<file path="src/rtl/lcd_pkg.sv">
// Shared definitions for the HD44780 writer: word field positions, FSM encoding and the
// clear/return-home decoder.
package lcd_pkg;

  localparam int unsigned WORD_W     = 10;
  localparam int unsigned RS_BIT     = 9;
  localparam int unsigned SINGLE_BIT = 8;

  typedef enum logic [2:0] {
    StIdle,
    StSetup,
    StPulse,
    StHold,
    StExec
  } state_e;

  // Clear display (0x01) and return home (0x02/0x03) need the long execution wait.
  function automatic logic is_long_cmd(input logic rs, input logic [7:0] cmd);
    return !rs && (cmd[7:2] == 6'd0) && (cmd[1:0] != 2'd0);
  endfunction

  function automatic int unsigned max_u(input int unsigned a, input int unsigned b);
    return (a > b) ? a : b;
  endfunction

endpackage

</file>
<file path="src/rtl/lcd_cycle_timer.sv">
// Loadable down-counter. A load of N-1 makes done assert N cycles later, so a state entered
// with that load lasts exactly N cycles.
module lcd_cycle_timer #(
  parameter int unsigned WIDTH = 8
) (
  input  logic             clk,
  input  logic             rst,
  input  logic             load,
  input  logic [WIDTH-1:0] load_val,
  output logic             done
);

  logic [WIDTH-1:0] count_q;

  assign done = (count_q == '0);

  always_ff @(posedge clk or posedge rst) begin
    if (rst) begin
      count_q <= '0;
    end else if (load) begin
      count_q <= load_val;
    end else if (!done) begin
      count_q <= count_q - 1'b1;
    end
  end

endmodule

</file>
<file path="src/rtl/hd44780_writer.sv">
// Pops command/data words from the LCD FIFO and drives an HD44780 bus in 8-bit or 4-bit mode
// with cycle-counted setup, enable, hold and execution timing.
module hd44780_writer
  import lcd_pkg::*;
#(
  parameter int unsigned BUS_WIDTH        = 8,
  parameter int unsigned SETUP_CYCLES     = 2,
  parameter int unsigned PULSE_CYCLES     = 13,
  parameter int unsigned HOLD_CYCLES      = 14,
  parameter int unsigned EXEC_CYCLES      = 1100,
  parameter int unsigned LONG_EXEC_CYCLES = 41100
) (
  input  logic                 clk,
  input  logic                 rst,
  input  logic                 in_valid,
  output logic                 in_ready,
  input  logic [WORD_W-1:0]    in_data,
  output logic                 lcd_rs,
  output logic                 lcd_rw,
  output logic                 lcd_e,
  output logic [BUS_WIDTH-1:0] lcd_db
);

  localparam int unsigned MaxCycles = max_u(max_u(max_u(SETUP_CYCLES, PULSE_CYCLES),
                                                  max_u(HOLD_CYCLES, EXEC_CYCLES)),
                                            LONG_EXEC_CYCLES);
  localparam int unsigned CntW = $clog2(MaxCycles) + 1;

  localparam logic [CntW-1:0] SetupLd    = CntW'(SETUP_CYCLES - 1);
  localparam logic [CntW-1:0] PulseLd    = CntW'(PULSE_CYCLES - 1);
  localparam logic [CntW-1:0] HoldLd     = CntW'(HOLD_CYCLES - 1);
  localparam logic [CntW-1:0] ExecLd     = CntW'(EXEC_CYCLES - 1);
  localparam logic [CntW-1:0] LongExecLd = CntW'(LONG_EXEC_CYCLES - 1);

  if (BUS_WIDTH != 8 && BUS_WIDTH != 4) begin : g_bad_width
    $error("hd44780_writer: BUS_WIDTH must be 8 or 4");
  end

  state_e          state_q;
  logic [7:0]      byte_q;
  logic            single_q;
  logic            second_q;
  logic            tmr_load;
  logic [CntW-1:0] tmr_val;
  logic            tmr_done;
  logic            need_second;
  logic [7:0]      lo_beat;

  assign in_ready = (state_q == StIdle);
  assign lcd_rw   = 1'b0;

  // A full byte in 4-bit mode still owes its low nibble after the first beat.
  assign need_second = (BUS_WIDTH == 4) && !single_q && !second_q;
  assign lo_beat     = {4'h0, byte_q[3:0]};

  always_comb begin
    tmr_load = 1'b0;
    tmr_val  = '0;
    unique case (state_q)
      StIdle: begin
        if (in_valid) begin
          tmr_load = 1'b1;
          tmr_val  = SetupLd;
        end
      end
      StSetup: begin
        if (tmr_done) begin
          tmr_load = 1'b1;
          tmr_val  = PulseLd;
        end
      end
      StPulse: begin
        if (tmr_done) begin
          tmr_load = 1'b1;
          tmr_val  = HoldLd;
        end
      end
      StHold: begin
        if (tmr_done) begin
          tmr_load = 1'b1;
          if (need_second) begin
            tmr_val = SetupLd;
          end else if (is_long_cmd(lcd_rs, byte_q)) begin
            tmr_val = LongExecLd;
          end else begin
            tmr_val = ExecLd;
          end
        end
      end
      StExec: begin
        tmr_load = 1'b0;
      end
      default: begin
        tmr_load = 1'b0;
      end
    endcase
  end

  lcd_cycle_timer #(
    .WIDTH(CntW)
  ) u_timer (
    .clk     (clk),
    .rst     (rst),
    .load    (tmr_load),
    .load_val(tmr_val),
    .done    (tmr_done)
  );

  always_ff @(posedge clk or posedge rst) begin
    if (rst) begin
      state_q  <= StIdle;
      lcd_e    <= 1'b0;
      lcd_rs   <= 1'b0;
      lcd_db   <= '0;
      byte_q   <= '0;
      single_q <= 1'b0;
      second_q <= 1'b0;
    end else begin
      unique case (state_q)
        StIdle: begin
          if (in_valid) begin
            lcd_rs   <= in_data[RS_BIT];
            lcd_db   <= in_data[7 -: BUS_WIDTH];
            byte_q   <= in_data[7:0];
            single_q <= in_data[SINGLE_BIT];
            second_q <= 1'b0;
            state_q  <= StSetup;
          end
        end
        StSetup: begin
          if (tmr_done) begin
            lcd_e   <= 1'b1;
            state_q <= StPulse;
          end
        end
        StPulse: begin
          if (tmr_done) begin
            lcd_e   <= 1'b0;
            state_q <= StHold;
          end
        end
        StHold: begin
          if (tmr_done) begin
            if (need_second) begin
              lcd_db   <= lo_beat[BUS_WIDTH-1:0];
              second_q <= 1'b1;
              state_q  <= StSetup;
            end else begin
              state_q <= StExec;
            end
          end
        end
        StExec: begin
          if (tmr_done) begin
            state_q <= StIdle;
          end
        end
        default: begin
          state_q <= StIdle;
        end
      endcase
    end
  end

endmodule

</file>
<file path="config.mk">
export PLATFORM = ihp-sg13g2
export DESIGN_NAME = hd44780_writer
export DESIGN_NICKNAME = d
export VERILOG_FILES = /design/src/rtl/lcd_pkg.sv /design/src/rtl/lcd_cycle_timer.sv /design/src/rtl/hd44780_writer.sv
export SDC_FILE = /design/constraint.sdc
export NUM_CORES = 1
export LEC_CHECK = 0
export ABC_AREA = 1
export BUFFER_PORTS_ARGS = -buffer_cell sg13g2_buf_2
export CAP_MARGIN = 20
export CORE_ASPECT_RATIO = 0.5
export CORE_MARGIN = 20
export CORE_UTILIZATION = 31
export CTS_CLUSTER_SIZE = 5
export DETAILED_ROUTE_END_ITERATION = 8
export PLACE_DENSITY_LB_ADDON = 0.05
export SLEW_MARGIN = 20
export SYNTH_ARGS = -nofsm -noshare
export SYNTH_HDL_FRONTEND = slang
export SYNTH_HIERARCHICAL = 1
export SYNTH_SLANG_ARGS = --single-unit
</file>
<file path="constraint.sdc">
create_clock -name clk -period 2.56 [get_ports clk]
set_clock_uncertainty 0.2 [all_clocks]
set_input_delay 0.256 -clock clk [delete_from_list [all_inputs] [get_ports clk]]
set_output_delay 0.256 -clock clk [all_outputs]
set_load 0.05 [all_outputs]
</file>
==> results of run 1 <==
[cell usage after synthesis]
master           count  area share [%]
sg13g2_buf_4         1            0.50
sg13g2_o21ai_1       8             2.5
sg13g2_and2_1        4             1.2
sg13g2_nor3_2        3             1.7
sg13g2_xnor2_1       3             1.5
sg13g2_dfrbpq_1     30              51
sg13g2_a21o_1        1            0.44
sg13g2_nor2_2        3             1.1
sg13g2_mux2_1        7             4.4
sg13g2_tielo         1            0.25
sg13g2_nor2_1       15             3.7
sg13g2_nand4_1       4             1.5
sg13g2_nor3_1        1            0.31
sg13g2_nand3_1      10             3.1
sg13g2_a21oi_1      22             6.9
sg13g2_nor2b_1       3            0.94
sg13g2_inv_2         1            0.25
sg13g2_a21oi_2       1            0.50
sg13g2_nand2_2       1            0.37
sg13g2_inv_1        24             4.5
sg13g2_buf_8         2             1.6
sg13g2_buf_1         4             1.0
sg13g2_nand2b_1      7             2.2
sg13g2_nand2_1      36             9.0
[routing by layer]
| metal | global-route usage [%] | share of wire [%] | vias up |
|---|---|---|---|
| Metal5 | 0 | 0 | - |
| Metal4 | 0 | 0.14 | 0 |
| Metal3 | 6.967 | 48 | 2 |
| Metal2 | 9.210 | 52 | 546 |
| Metal1 | - | - | 747 |
[path summary, 6_finish.rpt]
kind	start	end	slack (ns)	cells past startpoint
worst max-delay path	u_timer/count_q[0]$_DFFE_PP0P_	u_timer/count_q[15]$_DFFE_PP0P_	0.31	18
worst min-delay path	in_data[9]	lcd_rs$_DFFE_PP0P_	0.02	2
worst max register to register	u_timer/count_q[0]$_DFFE_PP0P_	u_timer/count_q[15]$_DFFE_PP0P_	0.31	18
worst min register to register	lcd_e$_DFFE_PP0P_	lcd_e$_DFFE_PP0P_	0.10	2
max in group asynchronous	rst	lcd_e$_DFFE_PP0P_	1.70	3
min in group asynchronous	rst	u_timer/count_q[6]$_DFFE_PP0P_	0.09	2
[registers in the layout, indices dropped and copies added, names as in the netlist]
name	count
byte_q	8
lcd_e	1
lcd_rs	1
state_q	3
u_timer/count_q	17
[report_power, final]
group | switching, mW | internal [mW] | total [mW]
logic | 0.0105 | 0.00833 | 0.0188
registers | 0 | 0.597 | 0.597
clock network | 0.117 | 0.131 | 0.248
[repair_timing]
| item | 4_1_cts | 5_1_grt |
|---|---|---|
| setup buffers | 0 | 2 |
| hold buffers | 0 | 4 |
| setup endpoints to repair | 0 | 14 |
| hold endpoints to repair | 0 | 4 |
[stage by stage]
step	cells	utilization [%]
6_report	251	39.17
3_3_place_gp	234	36.64
3_5_place_dp	234	36.64
5_1_grt	251	39.17
4_1_cts	245	38.25
2_1_floorplan	200	-
[area by class of cell]
type / count / area [µm²]
multi-input cells: 129 / 1203
tie cells: 9 / 65.32
fillers: 569 / 5347
clock buffers: 9 / 130.6
clock inverters: 2 / 10.89
repair buffers: 47 / 426.4
inverters: 25 / 137.9
flip-flops and latches: 30 / 1470
[cells by family after synthesis]
family                 after synthesis  synth area share [%]
AND/OR/NAND/NOR                     87                 25.20
multiplexers                         7                 4.367
XOR/XNOR                             3                 1.497
other                                1                0.2495
buffers and inverters               32                 7.860
flip-flops                          30                 50.53
AO/OA/AOI/OAI                       32                 10.29
==> metrics.yaml, run 1 <==
critical_path:
  critPathLaunchType: "register"
  crit_path_cell_trace: "nor2_2, nand4_1, buf_2, nor3_2, nand4_1, nor3_2, nand3_1, nor3_2, nand2_2, inv_1, nand2_1, nor2_1, nand2b_1, inv_1, buf_1, nand3_1, nand2_1, nor2b_1"
  critical_path_arrival_ns: 2.15
  critical_path.endpoint_type: "register"
  worst-path-max-fanout: 7
  timing.critical_path.max_delay_family: "simple AND/OR/NAND/NOR gates"
  worst_ep_required_time_ns: 2.46
  path_common_cell: "sg13g2_nor3_2"
  crit_buf_inv: 4
  critical-path-max-stage-delay_ns: 0.19
  critical-path-slowest-cell: "sg13g2_dfrbpq_1"
  setup.worst_path.class: "register to register"
routing:
  detail_route.wirelength.metal2_mm: 2.625
  avgRoutedWirePerCell_um: 20.24
  drt_pre_antenna_iters: 5
  wl_mm: 5.079
  metal3_wirelength_mm: 2.446
  dr.first_iter.drc_count: 52
  metal4_wirelength_um: 7
  detailroute.via_count: 1295
  drc: 0
  vias_per_cell: 5.159
  drtAntennaViolNets: 0
power_and_ir_drop:
  power_leakage_nw: 347.2
  p_per_area_nw_per_um2: 250.9
  design_power_total_mw: 0.8642
  vdd.ir_drop.worst_mv: 1.812
finish:
  postLayoutCellArea_um2: 3444
  post_route_cells_drive_above_1_share_pct: 16.73
  syn_to_final_growth_pct: 18.40
  mostFrequentLayoutCells: "36 x sg13g2_nand2_1, 30 x sg13g2_dfrbpq_1, 26 x sg13g2_inv_1, 23 x sg13g2_buf_2, 22 x sg13g2_a21oi_1"
  most_common_cell_after_layout_fill_and_taps_aside: "sg13g2_nand2_1"
  n_antenna_cell: 0
  num-nets-final: 264
synth:
  yosys_warnings: 4
  share_of_the_yosys_chip_area_belonging_to_registers_pct: 50.53
  yosys.cell_types.count: 24
  synthesis.area_per_instance_um2: 15.15
  post_synth_inst_count: 192
  postSynthRegisterBits: 30
  post_synth_instance_area_um2: 2908
timing:
  worst-slew-pin-transition_ns: 0.2454
  period_share_pct: 87.71
  timing.final.setup_violations: 0
  pins_over_their_fanout_limit: 0
  final_worst_setup_slack_ns: 0.3146
  maxClockFrequency_mhz: 445.4
  period_minus_slack_ns: 2.245
  hold_slack_ns: 0.02429
  grt_setup_unrepaired: "no"
  final-hold-violation-count: 0
  timing_max_transition_violations_final: 0
  max-slew-margin-rel_pct: 90.21
  tns_ns: 0
clock_tree:
  clk_pin_slew_ns: 0.04
  clk_latency_ns: 0.22
  cts.root.buffer_cell: "sg13g2_buf_4"
  cts-resized-gates: 0
  h-tree-depth: 3
  cts_inserted_buffers: 9
  clkSinkCount: 30
  max-clock-path-buffers: 2
  tritoncts: "done"
die:
  core.rowCount: 17
  floorplan.die.width_um: 177.0
  core_area_um2: 8791
  initial_utilization_pct: 33.09
  design.portCount: 25
  die_y_um: 108.5
  design.die.area_um2: 19200
  well_tap_count: 0
global_routing:
  first_global_vias: 1444
  global_route_wire_length_before_repair_mm: 8.445
  grt_antenna_before_repair: 0
  grt.overflow.total: 0
  pin_count_of_the_biggest_net_entering_global_routing: 9
  grt.total_usage_pct: 3.987
run_status:
  run_status: "finished clean"
job:
  maxCapViolCount: 0
min_path:
  min-delay-path-class: "input pin to register"
placed_design:
  hpwl_mm: 3.868
  dpl_worst_slack_ns: 0.1806
  port_buffers: 22
  post_dp_area_um2: 3221
  place_congestion: 0.5204
Power figures use the tool's default switching activity.
==> run 2: changes to the inputs <==
==> constraint.sdc (replaced) <==
create_clock -name clk -period 2 [get_ports clk]
set_clock_uncertainty 0.2 [all_clocks]
set_input_delay 0.2 -clock clk [delete_from_list [all_inputs] [get_ports clk]]
set_output_delay 0.2 -clock clk [all_outputs]
set_load 0.05 [all_outputs]
==> metrics.yaml, run 2 (same netlist as run 1, synthesis figures left out) <==
run_status:
  run_status: "finished, violations left"  # was finished clean
  violations: "setup timing"
critical_path:
  critical-path-max-stage-delay_ns: 0.19  # about the same
  timing.critical_path.max_delay_family: "simple AND/OR/NAND/NOR gates"  # unchanged
  worst_ep_required_time_ns: 1.89  # was 2.46 ns
  setup.worst_path.class: "register to register"  # unchanged
  path_common_cell: "sg13g2_nor3_2"  # unchanged
  crit_buf_inv: 3  # was 4
  worst-path-max-fanout: 6  # was 7
  crit_path_cell_trace: "nor2_2, nand4_1, buf_2, nor3_2, nand4_1, nor3_2, nand3_1, nor3_2, nand2_2, inv_2, nand2_2, nor2_2, nand2b_2, buf_2, nand2_1, a21oi_1"  # was nor2_2, nand4_1, buf_2, nor3_2, nand4_1, nor3_2, nand3_1, nor3_2, nand2_2, inv_1, nand2_1, nor2_1, nand2b_1, inv_1, buf_1, nand3_1, nand2_1, nor2b_1
  critPathLaunchType: "register"  # unchanged
  ff2ff_setup_slack_ns: -0.1  # was 0.31 ns
  critical-path-slowest-cell: "sg13g2_dfrbpq_2"  # was sg13g2_dfrbpq_1
  critical_path.endpoint_type: "register"  # unchanged
  critical_path_arrival_ns: 1.99  # was 2.15 ns
clock_tree:
  cts_inserted_buffers: 9  # unchanged
  tritoncts: "done"  # unchanged
  clk_pin_slew_ns: 0.04  # about the same
  h-tree-depth: 3  # unchanged
  cts.root.buffer_cell: "sg13g2_buf_4"  # unchanged
  clkSinkCount: 30  # unchanged
  max-clock-path-buffers: 2  # unchanged
  clk_latency_ns: 0.22  # about the same
placed_design:
  hpwl_mm: 4.036  # was 3.868 mm
  dpl_worst_slack_ns: -0.2158  # was 0.1806 ns
  port_buffers: 22  # unchanged
  place_congestion: 0.5243  # was 0.5204
  post_dp_area_um2: 3380  # was 3221 µm²
finish:
  n_antenna_cell: 0  # unchanged
  mostFrequentLayoutCells: "37 x sg13g2_buf_1, 30 x sg13g2_nand2_1, 29 x sg13g2_dfrbpq_1, 25 x sg13g2_buf_2, 23 x sg13g2_inv_1"  # was 36 x sg13g2_nand2_1, 30 x sg13g2_dfrbpq_1, 26 x sg13g2_inv_1, 23 x sg13g2_buf_2, 22 x sg13g2_a21oi_1
  filler_cell_count: 549  # was 569
  num-nets-final: 294  # was 264
  most_common_cell_after_layout_fill_and_taps_aside: "sg13g2_buf_1"  # was sg13g2_nand2_1
  top_registers: "u_timer/count_q: 17 flops, byte_q: 8 flops, state_q: 3 flops"  # unchanged
  postLayoutCellArea_um2: 3872  # was 3444 µm²
  number_of_flip_flops_in_the_largest_register: 17  # unchanged
  multiInputGateArea_um2: 1281  # was 1203 µm²
  fin_util_pct: 44.05  # was 39.17%
  post_route_cells_drive_above_1_share_pct: 25.62  # was 16.73%
  syn_to_final_growth_pct: 33.13  # was 18.40%
  register_area_um2: 1471  # was 1470 µm²
  largest_register: "u_timer/count_q"  # unchanged
routing:
  drtAntennaViolNets: 0  # unchanged
  detailroute.via_count: 1434  # was 1295
  drt_pre_antenna_iters: 4  # was 5
  dr.first_iter.drc_count: 61  # was 52
  drc: 0  # unchanged
  avgRoutedWirePerCell_um: 18.99  # was 20.24 µm
  wl_mm: 5.336  # was 5.079 mm
  vias_per_cell: 5.103  # was 5.159
global_routing:
  grt_antenna_before_repair: 0  # unchanged
  global_route_wire_length_before_repair_mm: 8.949  # was 8.445 mm
  pin_count_of_the_biggest_net_entering_global_routing: 9  # unchanged
  grt.total_usage_pct: 4.110  # was 3.987%
  first_global_vias: 1595  # was 1444
  grt.overflow.total: 0  # unchanged
power_and_ir_drop:
  share_clk_of_total_power_pct: 28.3  # was 28.7%
  p_comb_share_pct: 2.7  # was 2.2%
  p_per_area_nw_per_um2: 286.3  # was 250.9 nW/µm²
  internal_power_mw: 0.9482  # was 0.7359 mW
  power_switching_mw: 0.1602  # was 0.1279 mW
  netSwitchingFraction_pct: 14.45  # was 14.80%
  power_leakage_nw: 329.2  # was 347.2 nW
  seqPwrFrac_pct: 69.0  # was 69.1%
  vdd.ir_drop.worst_mv: 2.233  # was 1.812 mV
timing:
  period_share_pct: 104.8  # was 87.71%
  grt_setup_unrepaired: "yes"  # was no
  final_worst_setup_slack_ns: -0.09651  # was 0.3146 ns
  pins_over_their_fanout_limit: 0  # unchanged
  worst-slew-pin-transition_ns: 0.3039  # was 0.2454 ns
  max-slew-margin-rel_pct: 87.88  # was 90.21%
  maxClockFrequency_mhz: 477.0  # was 445.4 MHz
  period_minus_slack_ns: 2.097  # was 2.245 ns
  hold_slack_ns: 0.04601  # was 0.02429 ns
  timing_max_transition_violations_final: 0  # unchanged
  timing.final.setup_violations: 17  # was 0
  final-hold-violation-count: 0  # unchanged
die:
  floorplan.die.width_um: 177.0  # unchanged
  core_area_um2: 8791  # unchanged
  design.portCount: 25  # unchanged
  well_tap_count: 0  # unchanged
  design.die.area_um2: 19200  # unchanged
  die_y_um: 108.5  # unchanged
  core.rowCount: 17  # unchanged
  initial_utilization_pct: 33.09  # unchanged
job:
  maxCapViolCount: 0  # unchanged
min_path:
  min-delay-path-class: "input pin to asynchronous set/reset pin"  # was input pin to register
run 2: cell types whose count changed in the layout (fill, tap and decap cells not counted), moves of 3 or more:
cell / change
sg13g2_a21oi_1: -6
sg13g2_a21oi_2: +6
sg13g2_buf_1: +18
sg13g2_buf_8: +4
sg13g2_dlygate4sd3_1: +5
sg13g2_inv_1: -3
sg13g2_nand2_1: -6
sg13g2_nand2_2: +6
sg13g2_nor2_1: -4
sg13g2_nor2_2: +4
run 2: worst paths after layout:
kind / cells past startpoint / end / startpoint
max reg2reg: 16 / u_timer/count_q[0]$_DFFE_PP0P_ / u_timer/count_q[0]$_DFFE_PP0P_
max: 16 / u_timer/count_q[0]$_DFFE_PP0P_ / u_timer/count_q[0]$_DFFE_PP0P_
max in group asynchronous: 3 / byte_q[2]$_DFFE_PP0P_ / rst
min reg2reg: 2 / u_timer/count_q[16]$_DFFE_PP0P_ / u_timer/count_q[16]$_DFFE_PP0P_
min in group clk: 2 / u_timer/count_q[16]$_DFFE_PP0P_ / u_timer/count_q[16]$_DFFE_PP0P_
min: 2 / u_timer/count_q[3]$_DFFE_PP0P_ / rst
run 2: cell type report:
cell class                      instances  area share [%]
Sequential cell                        30           38.00
Multi-Input combinational cell        129           33.08
Timing Repair Buffer                   77           19.78
Inverter                               25           3.796
Clock buffer                            9           3.374
Tie cell                                9           1.687
Clock inverter                          2          0.2812
run 2: per-stage QoR:
step	power (mW)	instances	TNS, ns
4_1_cts	1.120	285	-1.240
3_5_place_dp	0.7916	249	-3.184
2_1_floorplan	0.7811	200	-5.223
3_3_place_gp	0.7914	249	-1.130
6_report	1.109	281	-1.249
5_1_grt	1.154	281	-3.889
run 2: timing repair:
action                     in CTS  in global routing
setup endpoints to repair      20                 21
hold endpoints to repair        9                  0
setup buffers                  17                  1
resized for setup               8                 16
pin swaps                      12                  8
hold buffers                    9                  0
run 2: power groups by stage:
stage | registers (mW) | logic, mW | clock network, mW
2_1_floorplan | 0.772 | 0.00900 | 0
3_3_place_gp | 0.772 | 0.0193 | 0
3_5_place_dp | 0.772 | 0.0195 | 0
4_1_cts | 0.764 | 0.0303 | 0.326
5_1_grt | 0.764 | 0.0335 | 0.356
6_report | 0.765 | 0.0303 | 0.313
run 2: per-layer routing:
layer / up-vias / global-route usage, % / wire length, µm
Metal5: - / 0 / 0
Metal2: 616 / 9.140 / 2613
Metal1: 805 / - / -
Metal4: 0 / 0 / 32
Metal3: 13 / 7.456 / 2690
